==> config.mk <==
export PLATFORM = ihp-sg13g2
export DESIGN_NAME = layer_output_collector
export DESIGN_NICKNAME = d
export VERILOG_FILES = /design/src/rtl/layer_output_collector.sv
export SDC_FILE = /design/constraint.sdc
export NUM_CORES = 1
export LEC_CHECK = 0
export BUFFER_PORTS_ARGS = -buffer_cell sg13g2_buf_2
export CAP_MARGIN = 20
export CORE_MARGIN = 20
export CORE_UTILIZATION = 25
export DETAILED_ROUTE_END_ITERATION = 12
export GPL_ROUTABILITY_DRIVEN = 1
export HOLD_SLACK_MARGIN = 0.02
export PLACE_DENSITY_LB_ADDON = 0.05
export SLEW_MARGIN = 20
export SYNTH_ARGS = -nofsm -noshare
export SYNTH_HDL_FRONTEND = slang
export SYNTH_SLANG_ARGS = --single-unit
export TNS_END_PERCENT = 5
==> constraint.sdc <==
create_clock -name clk -period 3.5 [get_ports clk]
set_input_delay 0.175 -clock clk [delete_from_list [all_inputs] [get_ports clk]]
set_output_delay 0.175 -clock clk [all_outputs]
set_load 0.01 [all_outputs]
==> src/rtl/layer_output_collector.sv <==
// layer_output_collector: buffers final-layer neuron outputs, tracks the signed argmax, offers registered readback
// Ports: start/expected_n arm a run; in_valid/in_data/in_ready stream outputs in;
// rd_addr/rd_data read the buffer one cycle later; busy/done/err/count/class_idx/class_val report status.
module layer_output_collector #(
  parameter int DATA_W = 16,
  parameter int MAX_N  = 32,
  parameter int IDX_W  = 6
) (
  input  logic              clk,
  input  logic              rst_n,
  input  logic              start,
  input  logic [IDX_W-1:0]  expected_n,
  input  logic              in_valid,
  input  logic [DATA_W-1:0] in_data,
  output logic              in_ready,
  input  logic [IDX_W-1:0]  rd_addr,
  output logic [DATA_W-1:0] rd_data,
  output logic              busy,
  output logic              done,
  output logic [IDX_W-1:0]  class_idx,
  output logic [DATA_W-1:0] class_val,
  output logic [IDX_W-1:0]  count,
  output logic              err
);
  localparam int AW = (MAX_N > 1) ? $clog2(MAX_N) : 1;
  typedef enum logic [1:0] {IDLE, COLLECT, DONE} state_t;
  state_t state_q, state_d;
  logic [IDX_W-1:0] exp_q, exp_d, count_q, count_d, idx_q, idx_d;
  logic [DATA_W-1:0] val_q, val_d, rd_q;
  logic err_q, err_d, first_q, first_d;
  logic [DATA_W-1:0] buf_q [MAX_N];
  logic armable, n_ok, xfer, take;
  assign armable = start && state_q != COLLECT;
  assign n_ok = expected_n != '0 && expected_n <= IDX_W'(MAX_N);
  assign xfer = in_valid && state_q == COLLECT;
  // first_q forces the first sample in; strict compare keeps the lower index on ties
  assign take = first_q || $signed(in_data) > $signed(val_q);
  always_comb begin
    state_d = state_q;
    exp_d = exp_q;
    count_d = count_q;
    idx_d = idx_q;
    val_d = val_q;
    err_d = err_q;
    first_d = first_q;
    if (armable && n_ok) begin
      state_d = COLLECT;
      exp_d = expected_n;
      count_d = '0;
      idx_d = '0;
      val_d = '0;
      err_d = 1'b0;
      first_d = 1'b1;
    end else if (armable) begin
      state_d = IDLE;
      err_d = 1'b1;
    end else if (xfer) begin
      count_d = count_q + IDX_W'(1);
      first_d = 1'b0;
      idx_d = take ? count_q : idx_q;
      val_d = take ? in_data : val_q;
      state_d = (count_q == exp_q - IDX_W'(1)) ? DONE : COLLECT;
    end else if (in_valid) begin
      err_d = 1'b1;
    end
  end
  always_ff @(posedge clk) begin
    if (!rst_n) begin
      state_q <= IDLE;
      exp_q <= '0;
      count_q <= '0;
      idx_q <= '0;
      val_q <= '0;
      err_q <= 1'b0;
      first_q <= 1'b0;
      rd_q <= '0;
    end else begin
      state_q <= state_d;
      exp_q <= exp_d;
      count_q <= count_d;
      idx_q <= idx_d;
      val_q <= val_d;
      err_q <= err_d;
      first_q <= first_d;
      // count_q gates stale entries, so same-cycle writes read back as the old (zero) value
      rd_q <= (rd_addr < count_q) ? buf_q[rd_addr[AW-1:0]] : '0;
    end
  end
  always_ff @(posedge clk) begin
    if (xfer) buf_q[count_q[AW-1:0]] <= in_data;
  end
  assign in_ready = state_q == COLLECT;
  assign busy = state_q == COLLECT;
  assign done = state_q == DONE;
  assign count = count_q;
  assign class_idx = idx_q;
  assign class_val = val_q;
  assign err = err_q;
  assign rd_data = rd_q;
endmodule

# Word-level counts from Yosys, hierarchy flattened
# Memory sizes are Yosys's and may differ from the RTL's. A register that Yosys moved wholly into a read port is not among the register bits.
# Index checks and enable logic that the tools add are counted.
# classes
muxes	12
n_bitwise	2
order_cmp	3
eq_ne	6
reduce_logical	17
add_sub_neg	2
# op_table
operator	count
16-bit greater-than comparator	1
1-bit two-way mux	11
2-bit AND reduction	4
6-bit by 1-bit adder with 6-bit output (second input constant)	1
6-bit equality test	1
6-bit <= comparator (second input constant)	1
6-bit < comparator	1
6-bit nonzero test	1
6-bit by 1-bit subtractor with 6-bit output (second input constant)	1
1-bit logical AND	4
2-bit by 1-bit != test with 1-bit output (second input constant)	2
2-bit nonzero test	2
3-bit AND reduction	1
3-bit nonzero test	1
3-bit OR reduction	1
2-bit by 1-bit equality test with 1-bit output (second input constant)	1
2-bit equality test (second input constant)	1
2-bit two-way mux	1
2-bit != test (second input constant)	1
1-bit NOT	2
2-bit OR reduction	1
1-bit zero test	1
1-bit logical OR	1
# word_totals
mem_count	1
output_inout_bits	48
input_bits	32
register_bits	38
ramBits	512
# memory_table
memory	words	width	rd	rd_clocked_by_memory_dff	write_ports	line_no	text
buf_q	32	16	1	1	1	31	logic [DATA_W-1:0] buf_q [MAX_N];

# Logic depth before layout (Yosys ltp)
# Gate-level depths: netlist of run 1.
# depth
depth_word	6
mapped_depth	13
mapped_depth_nobuf	9

# Least setup slack after synthesis of run 1
# Ideal clock, no wire load.
# synth_path
kind	register to register
from	register state_q[1]
to	register val_q[14], in the netlist class_val[14]
arrival_time_ns	1.371
required_time_ns	3.378
path_buffers	4
path_stages_with_launch	14
synth_period_minus_slack_ns	1.493
setup_slack_ns	2.007
setup_time_ns	0.122
cell_sequence	dfrbpq_1 > inv_8 > nand2_2 > inv_4 > and2_2 > buf_8 > nand4_1 > nor4_2 > nand4_1 > buf_4 > nand2_2 > buf_16 > buf_16 > mux2_1
# synth_via
word_cells_on_any_way	8
# synth_rtl
element	line_no	text
start: declaration	27	state_t state_q, state_d;
start signal: assignment	78	state_q <= state_d;
2-bit by 1-bit equality test with 1-bit output	-	
net busy	18	output logic busy,
1-bit logical AND	35	assign xfer = in_valid && state_q == COLLECT;
3-bit AND reduction (no source line)	-	
end signal: assignment	82	val_q <= val_d;
end: declaration	29	logic [DATA_W-1:0] val_q, val_d, rd_q;
# The timed path passes the listed nets, and every way through them passes these cells.
# A chain may end at the register's enable or synchronous reset.

# Worst setup path after layout of run 1
# layout_path
from	register state_q[1]
to	memory buf_q[31][3]
# layout_via
elab_chain_len	4
# layout_lines
element	line_no	text
2-bit by 1-bit equality test with 1-bit output	35	
1-bit logical AND	35	
1-bit two-way mux	90	if (xfer) buf_q[count_q[AW-1:0]] <= in_data;
1-bit two-way mux (implied by the code)	90	
end: declaration	31	
# No other way between the ends.

==> results of run 1 <==
[metrics by stage]
step / total power, uW / instances / hold slack, ns
floorplan: 9480 / 2360 / 0.261
global route: 16200 / 2573 / 0.0746
CTS: 15800 / 2573 / 0.0610
detailed placement: 9650 / 2464 / 0.280
finish: 15700 / 2573 / 0.143
global placement: 9650 / 2464 / 0.274
[power by group]
group | internal (uW) | total [uW] | switching (uW)
registers | 8890 | 8930 | 36.7
clock network | 4020 | 6160 | 2120
logic | 319 | 641 | 322
[state kept, by name, summed over array words and instances (netlist names)]
name / count
buf_q: 512
class_val: 16
rd_data: 16
class_idx: 6
count: 6
exp_q: 6
state_q: 2
err: 1
first_q: 1
[worst max-delay path by stage]
stage                                  to  slack (ns)
2_1_floorplan  class_val[14]$_SDFFE_PP0P_        2.01
3_3_place_gp        rd_data[8]$_SDFF_PN0_        1.10
3_5_place_dp        rd_data[8]$_SDFF_PN0_        1.11
4_1_cts            buf_q[15][4]$_DFFE_PP_        1.11
5_1_grt            buf_q[15][4]$_DFFE_PP_         1.0
6_report           buf_q[31][3]$_DFFE_PP_        1.18
[critical path: stages, from the launching register on]
cell and delay (ns):
sg13g2_dfrbpq_1 0.22, sg13g2_inv_8 0.04, sg13g2_nand2_2 0.08, sg13g2_inv_4 0.04, sg13g2_and2_2 0.18, sg13g2_and3_1 0.23, sg13g2_nand2_2 0.14, sg13g2_nor2_1 0.63
sg13g2_buf_1 0.39, sg13g2_mux2_1 0.22
[per-layer routing]
layer   vias up  share of wire (%)
Metal5        -              0.014
Metal1     8088                  -
Metal4        2               0.80
Metal3       72                 50
Metal2     7214                 49
[cell type report]
cell class	count	area [um2]
sequential	566	27700
clock buffer	97	4400
inverter	18	123
multi-input combinational	1009	18400
clock inverter	1	7.26
tie	566	4110
fill	12200	134000
timing repair buffer	316	2590
[cell usage in the layout, fill, tap and decap left out, types with 2 or more instances in the layout]
cell type             instances
sg13g2_a221oi_1               4
sg13g2_nand2_1               39
sg13g2_xnor2_1               10
sg13g2_buf_16                97
sg13g2_nand4_1                9
sg13g2_buf_4                  3
sg13g2_nand2b_1              27
sg13g2_and2_1                30
sg13g2_o21ai_1               30
sg13g2_or2_1                  2
sg13g2_nor2b_1               35
sg13g2_mux2_1               513
sg13g2_mux4_1               158
sg13g2_and3_1                 2
sg13g2_inv_1                 12
sg13g2_a21oi_1               39
sg13g2_dfrbpq_1             566
sg13g2_nand3b_1               2
sg13g2_nand3_1               17
sg13g2_inv_2                  5
sg13g2_nand2_2                4
sg13g2_buf_1                204
sg13g2_nor2_1                60
sg13g2_dlygate4sd3_1         11
sg13g2_tiehi                566
sg13g2_xor2_1                 7
sg13g2_nor4_1                 7
sg13g2_buf_2                 98
sg13g2_a21o_1                 6
sg13g2_nor3_1                 2
[cell families (layout without fill, tap and decap cells)]
logic type	Yosys count	count (layout)	synth area share, %
muxes	671	671	31.7
DFF	566	566	57.3
and+or+nand+nor	240	240	4.28
buffers and inverters	219	432	4.58
AOI/OAI and AO/OA	81	81	1.62
xor gates and xnor gates	17	17	0.510
other	1	566	0.0150
[timing repair]
item,in CTS,in global routing
setup buffers,0,0
setup endpoints to repair,0,0
hold buffers,11,0
endpoints found under the hold margin,12,0
==> impl_metrics.tcl, run 1 <==
set metrics [dict create \
    power_leakage_uw 8.69 \
    wl_metal3_mm 57.3 \
    synthesis.area_per_instance_um2 27.0 \
    drcViolationCount 0 \
    run_status "finished with violations" \
    cp-start-kind "flip-flop" \
    synthesis.yosys.warnings 1 \
    hold_class "primary input to flip-flop" \
    critical_path_required_ns 3.73 \
    cts_tree "built" \
    total_congestion_overflow 0 \
    synth.top_cells.by_count "sg13g2_dfrbpq_1, sg13g2_mux2_1, sg13g2_mux4_1" \
    synth_cell_type_count 38 \
    worst_ir_drop_vdd_uv 8210 \
    io_buffer_count 79 \
    clkSlewWorstSetupHoldPaths_ns 0.03 \
    clock_sink_count 566 \
    routed_length_per_placed_instance_um 44.2 \
    drv_fanout 1 \
    postCtsResizedCells 0 \
    maxCapViolations 0 \
    final_net_count 2597 \
    design_area_um2 57400 \
    setup_slack_ns 1.18 \
    die_width_um 480 \
    post_drt_via_cell_ratio 5.98 \
    route.vias.total 15400 \
    post_route_cells_drive_above_1_share_pct 8.28 \
    timing.critical_path.fanout_max 7 \
    period_share_pct 66.4 \
    dp.final_hpwl_mm 84.7 \
    finalClockSkew_ns 0.00575 \
    grt_first_pass_wirelength_mm 160 \
    num_tap_cells 0 \
    clock_latency_on_the_worst_skew_pair_ns 0.35 \
    drt-initial-drc-count 516 \
    final_number_of_max_transition_violations 0 \
    yosysTopAreaCellShare_pct 57.3 \
    syn-instance-count 1795 \
    netlist_area_um2 48400 \
    timing_worst_slew_pin_value_ns 0.894 \
    grt_resource_usage_total_pct 6.45 \
    floorplan.die.height_um 480 \
    fin_crit_ns 2.32 \
    synth_top_cell_by_area "sg13g2_dfrbpq_1" \
    cts.path.max_buffers 3 \
    timing.fmax_mhz 430 \
    metal4WireLength_um 908 \
    rsz0062_at_grt "false" \
    largest_net_degree_at_the_start_of_global_routing 17 \
    final_hold_viol_count 0 \
    seq_area_frac_synth_pct 57.3 \
    max-slew-margin-rel_pct 64.3 \
    worst_reg2reg_path_length_in_cells 9 \
    whs_endpoint "buf_q[23][9]$_DFFE_PP_" \
    finish.utilization_pct 30.0 \
    place_congestion 0.488 \
    final_antenna_net_count 0 \
    groute.layer.metal3.usage_pct 11.9 \
    grt_antenna_before_repair 2 \
    r2r_setup_slack_ns 1.18 \
    placeableCoreArea_um2 191000 \
    setup_violations 0 \
    h-tree-depth 4 \
    flow.area_growth_from_synthesis_pct 18.6 \
    placementRows 115 \
    drt-pass1-iter-count 4 \
    rr_startpoint "state_q[1]$_SDFFE_PP0P_" \
    postPlaceCellArea_um2 52800 \
    critPathCaptureType "flip-flop" \
    hold-path-cell-count 2 \
    grt_util_metal4_pct 0 \
    synthTopCellsByArea "sg13g2_dfrbpq_1, sg13g2_mux2_1, sg13g2_mux4_1" \
    total_cts_buffers 88 \
    gr-max-usage-layer "Metal2" \
    worstSetupStartpoint "state_q[1]$_SDFFE_PP0P_" \
    initial_utilization_pct 25.3 \
    postSynthRegisterBits 566 \
    wl_mm 114 \
    use_metal2_pct 14.1 \
    clockRootBuffer "sg13g2_buf_16" \
    worst_setup_slack_post_dpl_ns 1.11 \
    via_count_of_the_first_global_routing_pass 17700 \
    critPathArrivalTime_ns 2.55 \
    p_per_area_nw_per_um2 274 \
    wirelength_metal2_mm 55.4 \
    violations "fanout limit" \
    diodes 0 \
    hp-start "in_data[9]" \
    floorplan.io_pins 80 \
    design.die.area_um2 230000 \
    path_class "flip-flop to flip-flop" \
    synth_most_common_cell "sg13g2_dfrbpq_1" \
    regToRegEndpoint "buf_q[31][3]$_DFFE_PP_" \
    postSynth.topFlopCell "sg13g2_dfrbpq_1" \
    final_setup_tns_ns 0 \
]
No activity file was read; power rests on OpenSTA's default activity.
==> run 2: changes to the inputs <==
Settings changed: ABC_AREA set to 1.
Clock period 3.5 ns to 2.4 ns, I/O delays scaled along.
==> run 2 against run 1 <==
  * The run still ends with fanout limit unresolved
  * Global-route usage up 0.75 points
  * Die area increased by 3.6%
  * Sequential share of layout area decreased by 2.5 points
  * Maximum frequency up 12%
  * Clock skew rose by 0.0032 ns
  * Combinational power grew 79%
  * Worst setup slack worse by 0.84 ns
  * Clock power is 46% higher
  * Cell count up 60%
  * Critical path type unchanged
  * Largest power group unchanged
==> impl_metrics.tcl, run 2 <==
set metrics [dict create \
    worst_path_dominant_cell_family "simple AND/OR/NAND/NOR gates" \
    grt_resource_usage_total_pct 7.20 \
    yosysTopAreaCellShare_pct 55.2 \
    clkSlewWorstSetupHoldPaths_ns 0.03 \
    grt_first_pass_wirelength_mm 190 \
    postSynth.topFlopCell "sg13g2_dfrbpq_1" \
    fin_crit_ns 2.07 \
    wl_metal3_mm 65.4 \
    rsz0062_at_grt "false" \
    synthTopCellsByArea "sg13g2_dfrbpq_1, sg13g2_o21ai_1, sg13g2_nand2_1" \
    hold_class "primary input to flip-flop" \
    largest_register_ff_count 512 \
    critical_path_required_ns 2.62 \
    flow.area_growth_from_synthesis_pct 20.5 \
    largest_net_degree_at_the_start_of_global_routing 17 \
    final_setup_tns_ns 0 \
    via_count_of_the_first_global_routing_pass 24000 \
    metal4WireLength_um 905 \
    routed_length_per_placed_instance_um 32.1 \
    power_leakage_uw 8.80 \
    total_congestion_overflow 0 \
    p_per_area_nw_per_um2 384 \
    finalClockSkew_ns 0.00894 \
    drt-pass1-iter-count 5 \
    violations "fanout limit" \
    place_congestion 0.491 \
    synth_top_cell_by_area "sg13g2_dfrbpq_1" \
    wl_mm 132 \
    clock_sink_count 566 \
    synthesis.yosys.warnings 1 \
    timing.critical_path.mode_cell "sg13g2_nor2_2" \
    critPathMaxStageDelay_ns 0.41 \
    netlist_area_um2 50300 \
    die_width_um 488 \
    max-slew-margin-rel_pct 78.0 \
    timing.critical_path.fanout_max 8 \
    cts_tree "built" \
    route.vias.total 22800 \
    maxCapViolations 0 \
    drcViolationCount 0 \
    dp.final_hpwl_mm 102 \
    cts.hold.buffers_added 15 \
    placeableCoreArea_um2 198000 \
    placementRows 117 \
    final_antenna_net_count 0 \
    setup_violations 0 \
    critPathCaptureType "flip-flop" \
    mostFrequentLayoutCells "sg13g2_o21ai_1, sg13g2_nand2_1, sg13g2_dfrbpq_1, sg13g2_tiehi, sg13g2_buf_1" \
    synthesis.area_per_instance_um2 15.6 \
    final_net_count 4145 \
    worst_ir_drop_vdd_uv 28100 \
    post_route_cells_drive_above_1_share_pct 7.62 \
    floorplan.die.height_um 488 \
    post_drt_via_cell_ratio 5.53 \
    drv_fanout 1 \
    run_status "finished with violations" \
    postSynthRegisterBits 566 \
    grt_antenna_before_repair 5 \
    final_number_of_max_transition_violations 0 \
    timing.fmax_mhz 484 \
    path_buf_inv 4 \
    seq_area_frac_synth_pct 55.2 \
    syn-instance-count 3224 \
    synth_cell_type_count 32 \
    most_common_cell_after_layout_fill_and_taps_aside "sg13g2_o21ai_1" \
    clockRootBuffer "sg13g2_buf_16" \
    fill_cells 13400 \
    timing_worst_slew_pin_value_ns 0.551 \
    register_area_um2 27700 \
    period_share_pct 86.1 \
    total_cts_buffers 88 \
    synth_most_common_cell "sg13g2_o21ai_1" \
    floorplan.io_pins 80 \
    critical-path-slowest-cell "sg13g2_nor2_1" \
    clock_latency_on_the_worst_skew_pair_ns 0.36 \
    postCtsSetupBuffers 0 \
    cts.path.max_buffers 3 \
    path_class "flip-flop to flip-flop" \
    final_hold_viol_count 0 \
    drt-initial-drc-count 782 \
    postCtsResizedCells 0 \
    h-tree-depth 4 \
    cp-start-kind "flip-flop" \
    io_buffer_count 79 \
    wirelength_metal2_mm 66.0 \
    report.power.total_uw 23300 \
    worstPathCellList "inv_2 -> nor2_2 -> nand2_2 -> nor2_2 -> inv_1 -> nor2_1 -> nand2_1 -> buf_2 -> buf_1 -> o21ai_1" \
    num_tap_cells 0 \
    synth.top_cells.by_count "sg13g2_o21ai_1, sg13g2_nand2_1, sg13g2_dfrbpq_1" \
    initial_utilization_pct 25.4 \
    critPathArrivalTime_ns 2.29 \
    total_area_of_multi_input_combinational_cells_um2 18500 \
    design.die.area_um2 238000 \
]
[run 2: changes by cell type in the layout (fill, tap and decap cells not counted), sizes merged, moves of 7 or more]
cell | previous run | this run
a21oi | 40 | 216
a22oi | 1 | 31
and2 | 31 | 6
buf | 402 | 632
inv | 19 | 223
mux2 | 513 | 21
mux4 | 158 | 0
nand2 | 43 | 677
nand2b | 27 | 111
nand3 | 17 | 205
nor3 | 2 | 26
nor4 | 8 | 1
o21ai | 30 | 702
[run 2: area by class of cell]
type,instances,share of cell area (%)
multi-input combinational,2119,30.6
sequential,566,45.8
inverter,222,2.04
timing repair buffer,550,7.44
clock buffer,97,7.27
clock inverter,1,0.0120
antenna,2,0.0180
tie,566,6.79
[run 2: worst register-to-register path, delay by kind of cell (launching register included)]
| family | cells | stage delay [ns] |
|---|---|---|
| AND/OR/NAND/NOR | 5 | 1.15 |
| buffers and inverters | 4 | 0.49 |
| flip-flops | 1 | 0.19 |
| AO/OA/AOI/OAI | 1 | 0.11 |
[run 2: path summary, 6_finish.rpt]
path                      startpoint  cells after the start  slack (ns)                 endpoint
max          state_q[0]$_SDFFE_PN0P_                     10        0.33   buf_q[13][4]$_DFFE_PP_
min                    expected_n[5]                      6        0.17  state_q[0]$_SDFFE_PN0P_
max reg2reg  state_q[0]$_SDFFE_PN0P_                     10        0.33   buf_q[13][4]$_DFFE_PP_
min reg2reg   buf_q[31][5]$_DFFE_PP_                      2        0.28   buf_q[31][5]$_DFFE_PP_
[run 2: stage by stage]
stage	setup WS, ns	instance area [um2]	cells	hold WS [ns]	util, %
floorplan	0.938	54400	3789	0.236	-
global placement	0.389	55900	4008	0.276	28.2
detailed placement	0.372	55900	4008	0.279	28.2
CTS	0.373	60500	4121	0.0773	30.6
global route	0.151	60500	4121	0.124	30.6
finish	0.333	60500	4123	0.173	30.6
[run 2: cell families after synthesis]
| logic type | share of synthesized area (%) |
|---|---|
| AO/OA/AOI/OAI | 17.5 |
| XOR/XNOR | 0.289 |
| flip-flops | 55.2 |
| other | 0.0144 |
| AND/OR/NAND/NOR | 18.4 |
| buffers and inverters | 7.91 |
| multiplexers | 0.758 |
[run 2: layer usage]
metal,share of wire (%),GRT usage (%),up-vias
Metal5,0,0,-
Metal4,0.68,0,0
Metal3,49,13.1,126
Metal2,50,15.9,10300
Metal1,-,-,12300
[run 2: power breakdown]
group	internal (uW)	total, uW	switching [uW]
registers	13000	13100	72.4
clock network	5870	9020	3150
logic	354	1150	792
==> run 3: changes to the inputs <==
Clock period 2.4 ns to 2.05 ns, I/O delays scaled along.
==> run 3 against run 2 <==
  * The run still ends with fanout limit unresolved
  * Combinational power grew 17%
  * Register-to-register slack lost 0.08 ns
  * Cell count grew 0.41%
  * Non-clock buffer count grew 19
  * Worst setup slack lost 0.083 ns
  * Maximum frequency grew 15%
  * Cell area grew 0.54%
  * Total power grew 17%
  * Via count shrank 0.32%
  * Critical path depth shrank 2
  * Die area is the same
  * Critical path type unchanged
  * Critical endpoint is now buf_q[24][15]$_DFFE_PP_
  * Largest power group unchanged
  * Highest routed layer unchanged
==> impl_metrics.tcl, run 3 (same netlist as run 2, synthesis figures left out) <==
set metrics [dict create \
    run_status "finished with violations" \
    violations "fanout limit" \
    flow.area_growth_from_synthesis_pct 21.1 \
    grt_resource_usage_total_pct 7.17 \
    mostFrequentLayoutCells "sg13g2_o21ai_1, sg13g2_nand2_1, sg13g2_dfrbpq_1, sg13g2_tiehi, sg13g2_buf_1" \
    maxCapViolations 0 \
    rsz0062_at_grt "false" \
    p_per_area_nw_per_um2 448 \
    placeableCoreArea_um2 198000 \
    timing.critical_path.fanout_max 8 \
    setup_slack_ns 0.250 \
    die_width_um 488 \
    postPlaceCellArea_um2 56200 \
    clockRootBuffer "sg13g2_buf_16" \
    critPathCaptureType "flip-flop" \
    timing_worst_slew_pin_value_ns 0.547 \
    final_hold_viol_count 0 \
    fin_crit_ns 1.80 \
    clkSlewWorstSetupHoldPaths_ns 0.03 \
    initial_utilization_pct 25.4 \
    final_antenna_net_count 0 \
    drt-initial-drc-count 779 \
    grt_antenna_before_repair 4 \
    fill_cells 13500 \
    total_cts_buffers 88 \
    largest_net_degree_at_the_start_of_global_routing 17 \
    placementRows 117 \
    max-slew-margin-rel_pct 78.2 \
    routed_length_per_placed_instance_um 31.9 \
    power_leakage_uw 8.79 \
    final_number_of_max_transition_violations 0 \
    final_net_count 4164 \
    clock_latency_on_the_worst_skew_pair_ns 0.35 \
    post_route_cells_drive_above_1_share_pct 8.43 \
    h-tree-depth 4 \
    post_drt_via_cell_ratio 5.49 \
    period_share_pct 87.8 \
    route.vias.total 22700 \
    hold_class "primary input to flip-flop" \
    largest_register_ff_count 512 \
    drv_fanout 1 \
    path_class "flip-flop to flip-flop" \
    setup_violations 0 \
    design_area_um2 60900 \
    floorplan.io_pins 80 \
    finalClockSkew_ns 0.0121 \
    total_congestion_overflow 0 \
    drt-pass1-iter-count 4 \
    cts.path.max_buffers 3 \
    cts_tree "built" \
    wl_mm 132 \
    floorplan.die.height_um 488 \
    critPathArrivalTime_ns 2.02 \
    place_congestion 0.493 \
    worst_ir_drop_vdd_uv 10100 \
    via_count_of_the_first_global_routing_pass 24000 \
    drcViolationCount 0 \
    timing.fmax_mhz 556 \
    most_common_cell_after_layout_fill_and_taps_aside "sg13g2_o21ai_1" \
    design.die.area_um2 238000 \
    worst_setup_slack_post_dpl_ns 0.0562 \
    clock_sink_count 566 \
    critical_path_required_ns 2.27 \
    grt_first_pass_wirelength_mm 190 \
    dp.final_hpwl_mm 102 \
    io_buffer_count 79 \
    num_tap_cells 0 \
    final_setup_tns_ns 0 \
    cp-start-kind "flip-flop" \
    finish.utilization_pct 30.7 \
    diodes 0 \
]
run 3: final timing paths:
kind,cells past startpoint,slack [ns],start,to
max,8,0.25,state_q[0]$_SDFFE_PN0P_,buf_q[24][15]$_DFFE_PP_
min,6,0.14,expected_n[2],first_q$_SDFFE_PN0P_
max reg2reg,8,0.25,state_q[0]$_SDFFE_PN0P_,buf_q[24][15]$_DFFE_PP_
min reg2reg,2,0.28,buf_q[24][5]$_DFFE_PP_,buf_q[24][5]$_DFFE_PP_
run 3: critical path, cell delays in order, from the launching register on:
cell	delay (ns)
sg13g2_dfrbpq_1	0.19
sg13g2_inv_2	0.04
sg13g2_nor2_2	0.10
sg13g2_nand2_2	0.16
sg13g2_nor3_1	0.12
sg13g2_buf_1	0.30
sg13g2_nand2_1	0.46
sg13g2_buf_4	0.20
sg13g2_o21ai_1	0.09
run 3: area by class of cell:
class,instances,area [um2],area share (%)
multi-input cells,2119,18500,30.5
repair buffers,569,4840,7.96
tie cells,566,4110,6.75
clock inverters,1,7.26,0.0119
inverters,222,1230,2.03
flip-flops and latches,566,27700,45.6
clock buffers,97,4400,7.23
run 3: repair_timing:
action / in CTS / in global routing
hold buffers: 16 / 0
hold endpoints to repair: 33 / 0
setup endpoints to repair: 0 / 2
resized for setup: 0 / 1
setup buffers: 0 / 0
run 3: stage by stage:
| stage | hold WS, ns | total power [uW] | cells |
|---|---|---|---|
| 4_1_cts | 0.0415 | 27500 | 4140 |
| 3_5_place_dp | 0.279 | 16800 | 4026 |
| 3_3_place_gp | 0.277 | 16800 | 4026 |
| 2_1_floorplan | 0.218 | 16300 | 3789 |
| 6_report | 0.141 | 27300 | 4140 |
| 5_1_grt | 0.0633 | 28100 | 4140 |
run 3: report_power, final:
| part | switching, uW | internal, uW |
|---|---|---|
| logic | 923 | 426 |
| registers | 81.4 | 15200 |
| clock network | 3710 | 6870 |
| total | 4720 | 22500 |
run 3: per-layer routing:
metal   up-vias  track usage (%)  wire (um)  share of wire [%]
Metal1    12400                -          -                  -
Metal3      118             12.9      64500                 49
Metal4        0                0        773               0.59
Metal2    10200             16.0      66600                 51
Metal5        -                0          0                  0
